==> src/rtl/mem_stage_lsu.sv <==
`timescale 1ns/1ps
`default_nettype none
// ============================================================================
// Module      : mem_stage_lsu
// Description : Memory-stage load/store unit. Takes the EX/MEM register
//               outputs and runs one req/gnt/rvalid data-bus transaction per
//               memory instruction. It generates byte enables and
//               lane-replicated store data, and sign/zero-extends load data.
//               It also holds the pipeline stalled until the response
//               arrives.
// Ports       : clk, reset            - clock, synchronous active-high reset
//               alu_result_i          - effective address
//               rs2_i                 - store data, LSB-justified
//               lsu_op_i              - funct3 (B/H/W/BU/HU)
//               data_dest_i           - == DEST_MEM marks a load
//               mem_wr_sig_i          - store
//               stall_o               - hold EX/MEM and earlier stages
//               load_data_o           - extended load result (held)
//               done_o/misalign_o/bus_err_o - single-cycle status pulses
//               dmem_*                - data-bus request/response
// Revision    : 1.0 - initial release
// ============================================================================
module mem_stage_lsu #(
    parameter int         TIMEOUT_CYCLES = 64,
    parameter logic [1:0] DEST_MEM       = 2'b01
) (
    input  logic        clk,
    input  logic        reset,
    input  logic [31:0] alu_result_i,
    input  logic [31:0] rs2_i,
    input  logic [2:0]  lsu_op_i,
    input  logic [1:0]  data_dest_i,
    input  logic        mem_wr_sig_i,
    output logic        stall_o,
    output logic [31:0] load_data_o,
    output logic        done_o,
    output logic        misalign_o,
    output logic        bus_err_o,
    output logic        dmem_req_o,
    input  logic        dmem_gnt_i,
    output logic [31:0] dmem_addr_o,
    output logic        dmem_we_o,
    output logic [3:0]  dmem_be_o,
    output logic [31:0] dmem_wdata_o,
    input  logic        dmem_rvalid_i,
    input  logic [31:0] dmem_rdata_i
);

    localparam logic [1:0] c_IDLE = 2'd0;
    localparam logic [1:0] c_REQ  = 2'd1;
    localparam logic [1:0] c_WAIT = 2'd2;
    localparam logic [1:0] c_DONE = 2'd3;

    // The counter only has to reach TIMEOUT_CYCLES-1.
    localparam int c_CNT_W   = (TIMEOUT_CYCLES > 1) ? $clog2(TIMEOUT_CYCLES) : 1;
    localparam int c_TO_LAST = (TIMEOUT_CYCLES > 0) ? TIMEOUT_CYCLES - 1 : 0;
    localparam logic [c_CNT_W-1:0] c_CNT_LAST = c_CNT_W'(c_TO_LAST);
    localparam logic c_TO_EN = (TIMEOUT_CYCLES > 0);

    logic [1:0]         r_state;
    logic [31:0]        r_addr;
    logic [3:0]         r_be;
    logic [31:0]        r_wdata;
    logic               r_we;
    logic [2:0]         r_op;
    logic [c_CNT_W-1:0] r_cnt;
    logic [31:0]        r_load_data;
    logic               r_misalign;

    logic        w_access;
    logic        w_misaligned;
    logic        w_start;
    logic        w_timeout;
    logic        w_in_req;
    logic [3:0]  w_be;
    logic [31:0] w_wdata;
    logic [31:0] w_shifted;
    logic [31:0] w_load_ext;

    // Request decode. A store takes precedence when both flags are set,
    // which only matters for r_we below.
    assign w_access = mem_wr_sig_i | (data_dest_i == DEST_MEM);

    // lsu_op[1:0] selects the size: 00 byte, 01 half, anything else word.
    // This folds the unused codes 011/110/111 onto word accesses.
    assign w_misaligned = ((lsu_op_i[1:0] == 2'b01) & alu_result_i[0])
                        | (lsu_op_i[1]              & (|alu_result_i[1:0]));

    assign w_start = (r_state == c_IDLE) & w_access & ~w_misaligned;

    always_comb begin
        w_be    = 4'b1111;
        w_wdata = rs2_i;
        case (lsu_op_i[1:0])
            2'b00: begin
                w_be    = 4'b0001 << alu_result_i[1:0];
                w_wdata = {4{rs2_i[7:0]}};
            end
            2'b01: begin
                w_be    = 4'b0011 << alu_result_i[1:0];
                w_wdata = {2{rs2_i[15:0]}};
            end
            default: ;
        endcase
    end

    // Bring the addressed lane down to bit 0, then extend it.
    assign w_shifted = dmem_rdata_i >> {r_addr[1:0], 3'b000};

    always_comb begin
        w_load_ext = dmem_rdata_i;
        case (r_op[1:0])
            2'b00:   w_load_ext = r_op[2] ? {24'd0, w_shifted[7:0]}
                                          : {{24{w_shifted[7]}}, w_shifted[7:0]};
            2'b01:   w_load_ext = r_op[2] ? {16'd0, w_shifted[15:0]}
                                          : {{16{w_shifted[15]}}, w_shifted[15:0]};
            default: ;
        endcase
    end

    // A grant is not completion, so a grant on the last REQ cycle still times
    // out. An rvalid on the last WAIT cycle completes the access normally.
    assign w_timeout = c_TO_EN & (r_cnt == c_CNT_LAST)
                     & ((r_state == c_REQ) | ((r_state == c_WAIT) & ~dmem_rvalid_i));

    always_ff @(posedge clk) begin
        if (reset) begin
            r_state     <= c_IDLE;
            r_addr      <= '0;
            r_be        <= '0;
            r_wdata     <= '0;
            r_we        <= 1'b0;
            r_op        <= '0;
            r_cnt       <= '0;
            r_load_data <= '0;
            r_misalign  <= 1'b0;
        end else begin
            r_misalign <= (r_state == c_IDLE) & w_access & w_misaligned;
            case (r_state)
                c_IDLE: begin
                    if (w_start) begin
                        r_addr  <= alu_result_i;
                        r_be    <= w_be;
                        r_wdata <= w_wdata;
                        r_we    <= mem_wr_sig_i;
                        r_op    <= lsu_op_i;
                        r_cnt   <= '0;
                        r_state <= c_REQ;
                    end
                end
                c_REQ: begin
                    if (w_timeout) begin
                        r_load_data <= '0;
                        r_state     <= c_DONE;
                    end else begin
                        r_cnt <= r_cnt + 1'b1;
                        if (dmem_gnt_i) begin
                            r_state <= c_WAIT;
                        end
                    end
                end
                c_WAIT: begin
                    if (dmem_rvalid_i) begin
                        if (!r_we) begin
                            r_load_data <= w_load_ext;
                        end
                        r_state <= c_DONE;
                    end else if (w_timeout) begin
                        r_load_data <= '0;
                        r_state     <= c_DONE;
                    end else begin
                        r_cnt <= r_cnt + 1'b1;
                    end
                end
                default: begin
                    r_state <= c_IDLE;
                end
            endcase
        end
    end

    assign w_in_req = (r_state == c_REQ);

    assign stall_o      = w_start | w_in_req | (r_state == c_WAIT);
    assign load_data_o  = r_load_data;
    assign done_o       = (r_state == c_DONE);
    assign misalign_o   = r_misalign;
    assign bus_err_o    = w_timeout;
    assign dmem_req_o   = w_in_req;
    assign dmem_addr_o  = w_in_req ? {r_addr[31:2], 2'b00} : 32'd0;
    assign dmem_we_o    = w_in_req & r_we;
    assign dmem_be_o    = w_in_req ? r_be : 4'd0;
    assign dmem_wdata_o = w_in_req ? r_wdata : 32'd0;

endmodule
`default_nettype wire

==> config.mk <==
export PLATFORM = asap7
export DESIGN_NAME = mem_stage_lsu
export DESIGN_NICKNAME = d
export VERILOG_FILES = /design/src/rtl/mem_stage_lsu.sv
export SDC_FILE = /design/constraint.sdc
export NUM_CORES = 1
export LEC_CHECK = 0
export BUFFER_PORTS_ARGS = -buffer_cell BUFx2_ASAP7_75t_R
export CAP_MARGIN = 30
export CORE_MARGIN = 1
export CORE_UTILIZATION = 57
export CORNER = TC
export CTS_CLUSTER_DIAMETER = 40
export DETAILED_ROUTE_END_ITERATION = 7
export MAX_ROUTING_LAYER = M5
export PLACE_DENSITY = 0.85
export SLEW_MARGIN = 0
export SYNTH_ARGS = -nofsm -noshare
export SYNTH_HDL_FRONTEND = slang
export SYNTH_SLANG_ARGS = --single-unit
==> constraint.sdc <==
# times in ps, capacitances in fF
create_clock -name clk -period 760 [get_ports clk]
set_input_delay 76 -clock clk [delete_from_list [all_inputs] [get_ports clk]]
set_output_delay 76 -clock clk [all_outputs]
set_load 10 [all_outputs]
Word level (Yosys, flattened, before mapping)
Cells that the tools add are included.
Word-level totals
  register bits after elaboration: 113
  bits of input ports: 106
Cells by class
  add/subtract/negate cells: 1
  eq/ne operators: 12
  shift-type cells: 3
  mux-type cells: 22
  bitwise gates (word level): 15
  reduce and logical (&&, ||, !) cells: 10
Operators by type and width (count)
  $mux 32: 7
  $pmux 32 s2: 3
  $shr 32x5->16: 1
  $mux 6: 3
  $pmux 6 s3: 1
  $mux 2: 5
  $ne 3x3->1 const B: 3
  $and 1x1->1: 8
  $eq 2x1->1 const B: 4
  $pmux 4 s2: 1
  $add 6x1->6 const B: 1
  $eq 6x6->1 const B: 1
  $logic_not 2->1: 3
  $pmux 2 s3: 1
  $reduce_and 3->1: 2
  $or 1x1->1: 5
  $eq 2x2->1 const B: 2
  $mux 4: 1
  $ne 2x2->1 const B: 2
  $reduce_and 2->1: 2
  $shl 1x2->4 const A: 1
  $shl 2x2->4 const A: 1
  $reduce_bool 3->1: 1
  $not 1->1: 2
  other kinds (2): 2

Longest topological paths before layout
  word-level depth: 7
  mapped depth: 8
  gate-level depth less buffers: 5

Worst setup path after synthesis
No wires, ideal clock.
  path type: register to output
  start point: register r_state[0]
  end point: output dmem_wdata_o[14]
  arrival: 261.4 ps
  required time: 684.0 ps
  setup slack: 422.6 ps
  cell stages (with the launch flop): 7
  buffers on the path: 3
  path through: DFFHQNx1 -> BUFx3 -> INVx1 -> NAND2x1 -> BUFx2 -> BUFx2 -> NOR2x1
On the way
  longest elaborated chain between the ends: 2
RTL lines
  start, declared: RTL line 60  | logic [1:0] r_state;
  start signal, assigned: RTL line 128  | r_state <= c_IDLE;
  start signal, assigned: RTL line 148  | r_state <= c_REQ;
  start signal, assigned: RTL line 154  | r_state <= c_DONE;
  $eq 2x1->1: RTL line 182  | assign w_in_req = (r_state == c_REQ);
  $mux 32: RTL line 193  | assign dmem_wdata_o = w_in_req ? r_wdata : 32'd0;
  end, declared: RTL line 44  | output logic [31:0] dmem_wdata_o,
Every way passes these cells.

Worst setup path after layout
  start point: register r_state[0]
  end point: output bus_err_o
On the way
  longest elaborated chain between the ends: 4
  elaborated cells on any way between the ends: 5
  those cells by class: eq/ne: 2; bitwise: 3
RTL lines
  $eq 2x2->1: RTL line 124  | & ((r_state == c_REQ) | ((r_state == c_WAIT) & ~dmem_rvalid_i));
  $and 1x1->1: RTL line 124
  $or 1x1->1 *: RTL line 124
  $and 1x1->1 *: RTL line 124
  end, declared: RTL line 38  | output logic bus_err_o,
Mark *: on every way between the ends. The rest lies on a longest branch, timed or not.

==> flow_summary.json <==
{
  "result_of_the_run": "complete, no violations",
  "path_delay_family": "buffers and inverters",
  "wirelength_um": 2010,
  "crit_path_start_kind": "flip-flop",
  "fin_area_um2": 107,
  "first_global_vias": 6663,
  "worstMarginPinSlew_ps": 266,
  "crit_end": "bus_err_o",
  "synth_xor_area_frac": 0,
  "placement_rows": 45,
  "largest_net_degree_at_the_start_of_global_routing": 92,
  "cts_buffer_depth": 2,
  "core_um2": 149,
  "cts.hold.buffers_added": 0,
  "cp_slowest_cell": "DFFHQNx1_ASAP7_75t_R",
  "worst_skew_pair.late_latency_ps": 81,
  "crit_path_frequent_cell": "INVx1_ASAP7_75t_R",
  "clock.fmax_ghz": 1.93,
  "netlist-cell-type-count": 33,
  "vias": 7013,
  "cts.sink_count": 113,
  "yosys_warnings": 1,
  "fin_crit_ps": 517,
  "cp.buffers_inverters": 4,
  "avg_synthesized_cell_area_um2": 0.129,
  "post-place-ws_ps": 337,
  "starting_density_of_the_core": 0.582,
  "final_common_cell": "BUFx2_ASAP7_75t_R",
  "avgRoutedWirePerCell_um": 2.11,
  "endpoint_kind": "output pin",
  "nNetsFinal": 954,
  "cts-resized-gates": 0,
  "via_per_inst": 7.37,
  "cts_post_setup_buffers_inserted": 0,
  "crit_required_ps": 684,
  "n_antenna_cell": 0,
  "holdCritPathClass": "in2reg",
  "final_critical_path_setup_slack_ps": 243,
  "grt_util_m4": 0.0474,
  "clock_transition_at_the_registers_of_the_reported_paths_ps": 14,
  "power.leakage_nw": 97.5,
  "synth_compound_gate_area_share": 0.300,
  "report.final.setup_viol": 0,
  "die_w_um": 14.3,
  "worstReg2RegStart": "r_state[0]",
  "cts_htree_levels": 4,
  "timing.setup.tns_ps": 0,
  "peak_fanout_along_the_critical_path": 31,
  "antenna_violating_nets_post_route": 0,
  "final_core_utilization": 0.718,
  "groute.usage.overall": 0.154,
  "largest_family_of_logic_cells_by_synthesized_area": "compound AO/OA/AOI/OAI gates",
  "rsz0062_at_grt": "no",
  "maxSlewHeadroom": 0.168,
  "grt_use_m3": 0.226,
  "r2r_end": "r_cnt[3]",
  "timing_max_transition_violations_final": 0,
  "detailedRoute.firstIterationViolations": 198,
  "synth_ff_type": "DFFHQNx1_ASAP7_75t_R",
  "synthAdderAreaFrac": 0,
  "cells_after_synth": 669,
  "yosys_register_bits": 113,
  "grt-busiest-layer": "M2",
  "grt_overflow": 0,
  "layout_common_cells": "BUFx2_ASAP7_75t_R, DFFHQNx1_ASAP7_75t_R, NOR2x1_ASAP7_75t_R",
  "cts_made_buffers": 17,
  "die_h_um": 14.3,
  "postSynth.asyncResetShare": 0,
  "boundaryPins": 212,
  "cp_data_arrival_time_ps": 441,
  "die_area_um2": 205,
  "detailed_place_hpwl_um": 1500,
  "report.final.hold_viol_count": 0,
  "tritoncts": "built",
  "fin_worst_skew_ps": 4.22,
  "globalplace.congestion": 0.623,
  "peakVddDrop_mv": 1.91,
  "clk_root_buffer_cell": "BUFx4_ASAP7_75t_R",
  "synth-seq-area-share": 0.380,
  "simple_gate_fraction_of_synth_area": 0.240,
  "cpPeakStageDelay_ps": 87,
  "regToRegSetupSlack_ps": 380,
  "grt_first_pass_wirelength_um": 3180,
  "crit_path_cell_trace": "INVx1 -> NAND2x1 -> BUFx3 -> AO21x1 -> INVx1 -> BUFx2",
  "syn2layout_area_growth_pct": 23.5,
  "dr.pass1.iters": 4,
  "crit_path_start": "r_state[0]",
  "drc": 0,
  "reg2reg_depth": 6,
  "max_cap_violations": 0,
  "power-per-cell-area_nw_per_um2": 6030,
  "post_synth_instance_area_um2": 86.6,
  "dpl-instance-area_um2": 101,
  "port_buffers": 209,
  "critical_path_depth": 6,
  "layout_worst_path_cycle_share": 0.680,
  "setup.worst_path.class": "reg2out",
  "grt.m2_usage": 0.259,
  "post_route_cells_drive_above_1_share": 0.488
}
==> stage by stage <==
step           power (mW)  hold slack, ps  std cells
5_1_grt             0.660            14.6        951
4_1_cts             0.645            17.4        951
3_3_place_gp        0.411            51.7        919
3_5_place_dp        0.414            52.1        919
6_report            0.645            18.9        951
2_1_floorplan       0.387            50.5        670
==> worst register-to-register path, stage by stage (launching register included) <==
cell and delay [ps]:
DFFHQNx1_ASAP7_75t_R 87, INVx1_ASAP7_75t_R 58, NAND2x1_ASAP7_75t_R 34, BUFx3_ASAP7_75t_R 64
AO21x1_ASAP7_75t_R 62, AND4x1_ASAP7_75t_R 39, OA21x2_ASAP7_75t_R 22
==> worst min-delay path by stage <==
stage                          start         endpoint  cells after the start
global placement     load_data_o[11]  load_data_o[11]                      1
detailed placement   load_data_o[11]  load_data_o[11]                      1
finish              dmem_rdata_i[11]  load_data_o[11]                      3
CTS                 dmem_rdata_i[11]  load_data_o[11]                      3
floorplan            load_data_o[10]  load_data_o[10]                      1
global route        dmem_rdata_i[12]  load_data_o[12]                      3
==> Yosys cell counts (3+ instances only) <==
master                count  area [um2]
DFFHQNx1_ASAP7_75t_R    113        33.0
NOR2x1_ASAP7_75t_R       73        6.39
NAND2x1_ASAP7_75t_R      70        6.12
OA211x2_ASAP7_75t_R      70        8.16
INVx1_ASAP7_75t_R        64        2.80
BUFx2_ASAP7_75t_R        50        3.65
AND2x2_ASAP7_75t_R       38        3.32
AO21x1_ASAP7_75t_R       30        2.62
OA21x2_ASAP7_75t_R       29        2.96
AO221x1_ASAP7_75t_R      23        3.35
AND3x1_ASAP7_75t_R       16        1.40
AO221x2_ASAP7_75t_R      16        2.57
OAI21x1_ASAP7_75t_R      10        1.17
AND5x1_ASAP7_75t_R        9        1.05
OR3x1_ASAP7_75t_R         9       0.787
OAI22x1_ASAP7_75t_R       8        1.17
AO211x2_ASAP7_75t_R       7        1.63
OR2x2_ASAP7_75t_R         5       0.437
AO31x2_ASAP7_75t_R        4       0.933
AOI21x1_ASAP7_75t_R       4       0.467
AO32x1_ASAP7_75t_R        3       0.350
OR2x4_ASAP7_75t_R         3       0.350
==> kinds of logic (layout without fill, tap and decap cells) <==
logic type	Yosys count	in the layout
buffers and inverters	118	309
AOI/OAI and AO/OA	207	207
other	1	2
and+or+nand+nor	230	230
DFF	113	113
==> layout make-up <==
type,instances,area [um2]
Clock inverter,4,0.292
Multi-Input combinational cell,437,46.7
Inverter,64,2.81
Tap cell,90,2.62
Fill cell,743,42.0
Tie cell,2,0.0875
Timing Repair Buffer,213,15.6
Clock buffer,28,5.79
Sequential cell,113,33.0
==> power by group <==
part | switching (mW) | leakage [nW] | internal, mW | total, mW
clock | 0.0743 | 8.99 | 0.160 | 0.234
sequential | 0.0205 | 25.2 | 0.211 | 0.232
combinational | 0.107 | 63.4 | 0.0716 | 0.179
total | 0.202 | 97.5 | 0.443 | 0.645
==> registers in the layout (all words and copies together), names as in the netlist <==
register / cells
r_we: 1
r_addr: 32
load_data_o: 32
r_wdata: 32
r_state: 2
r_op: 3
r_be: 4
r_cnt: 6
misalign_o: 1
==> layer usage <==
layer	wire length, um	up-vias
M1	-	2699
M2	731	3655
M3	946	525
M4	228	134
M5	102	0
M6	0	0
M7	0	-
No activity file was read; power rests on OpenSTA's default activity.
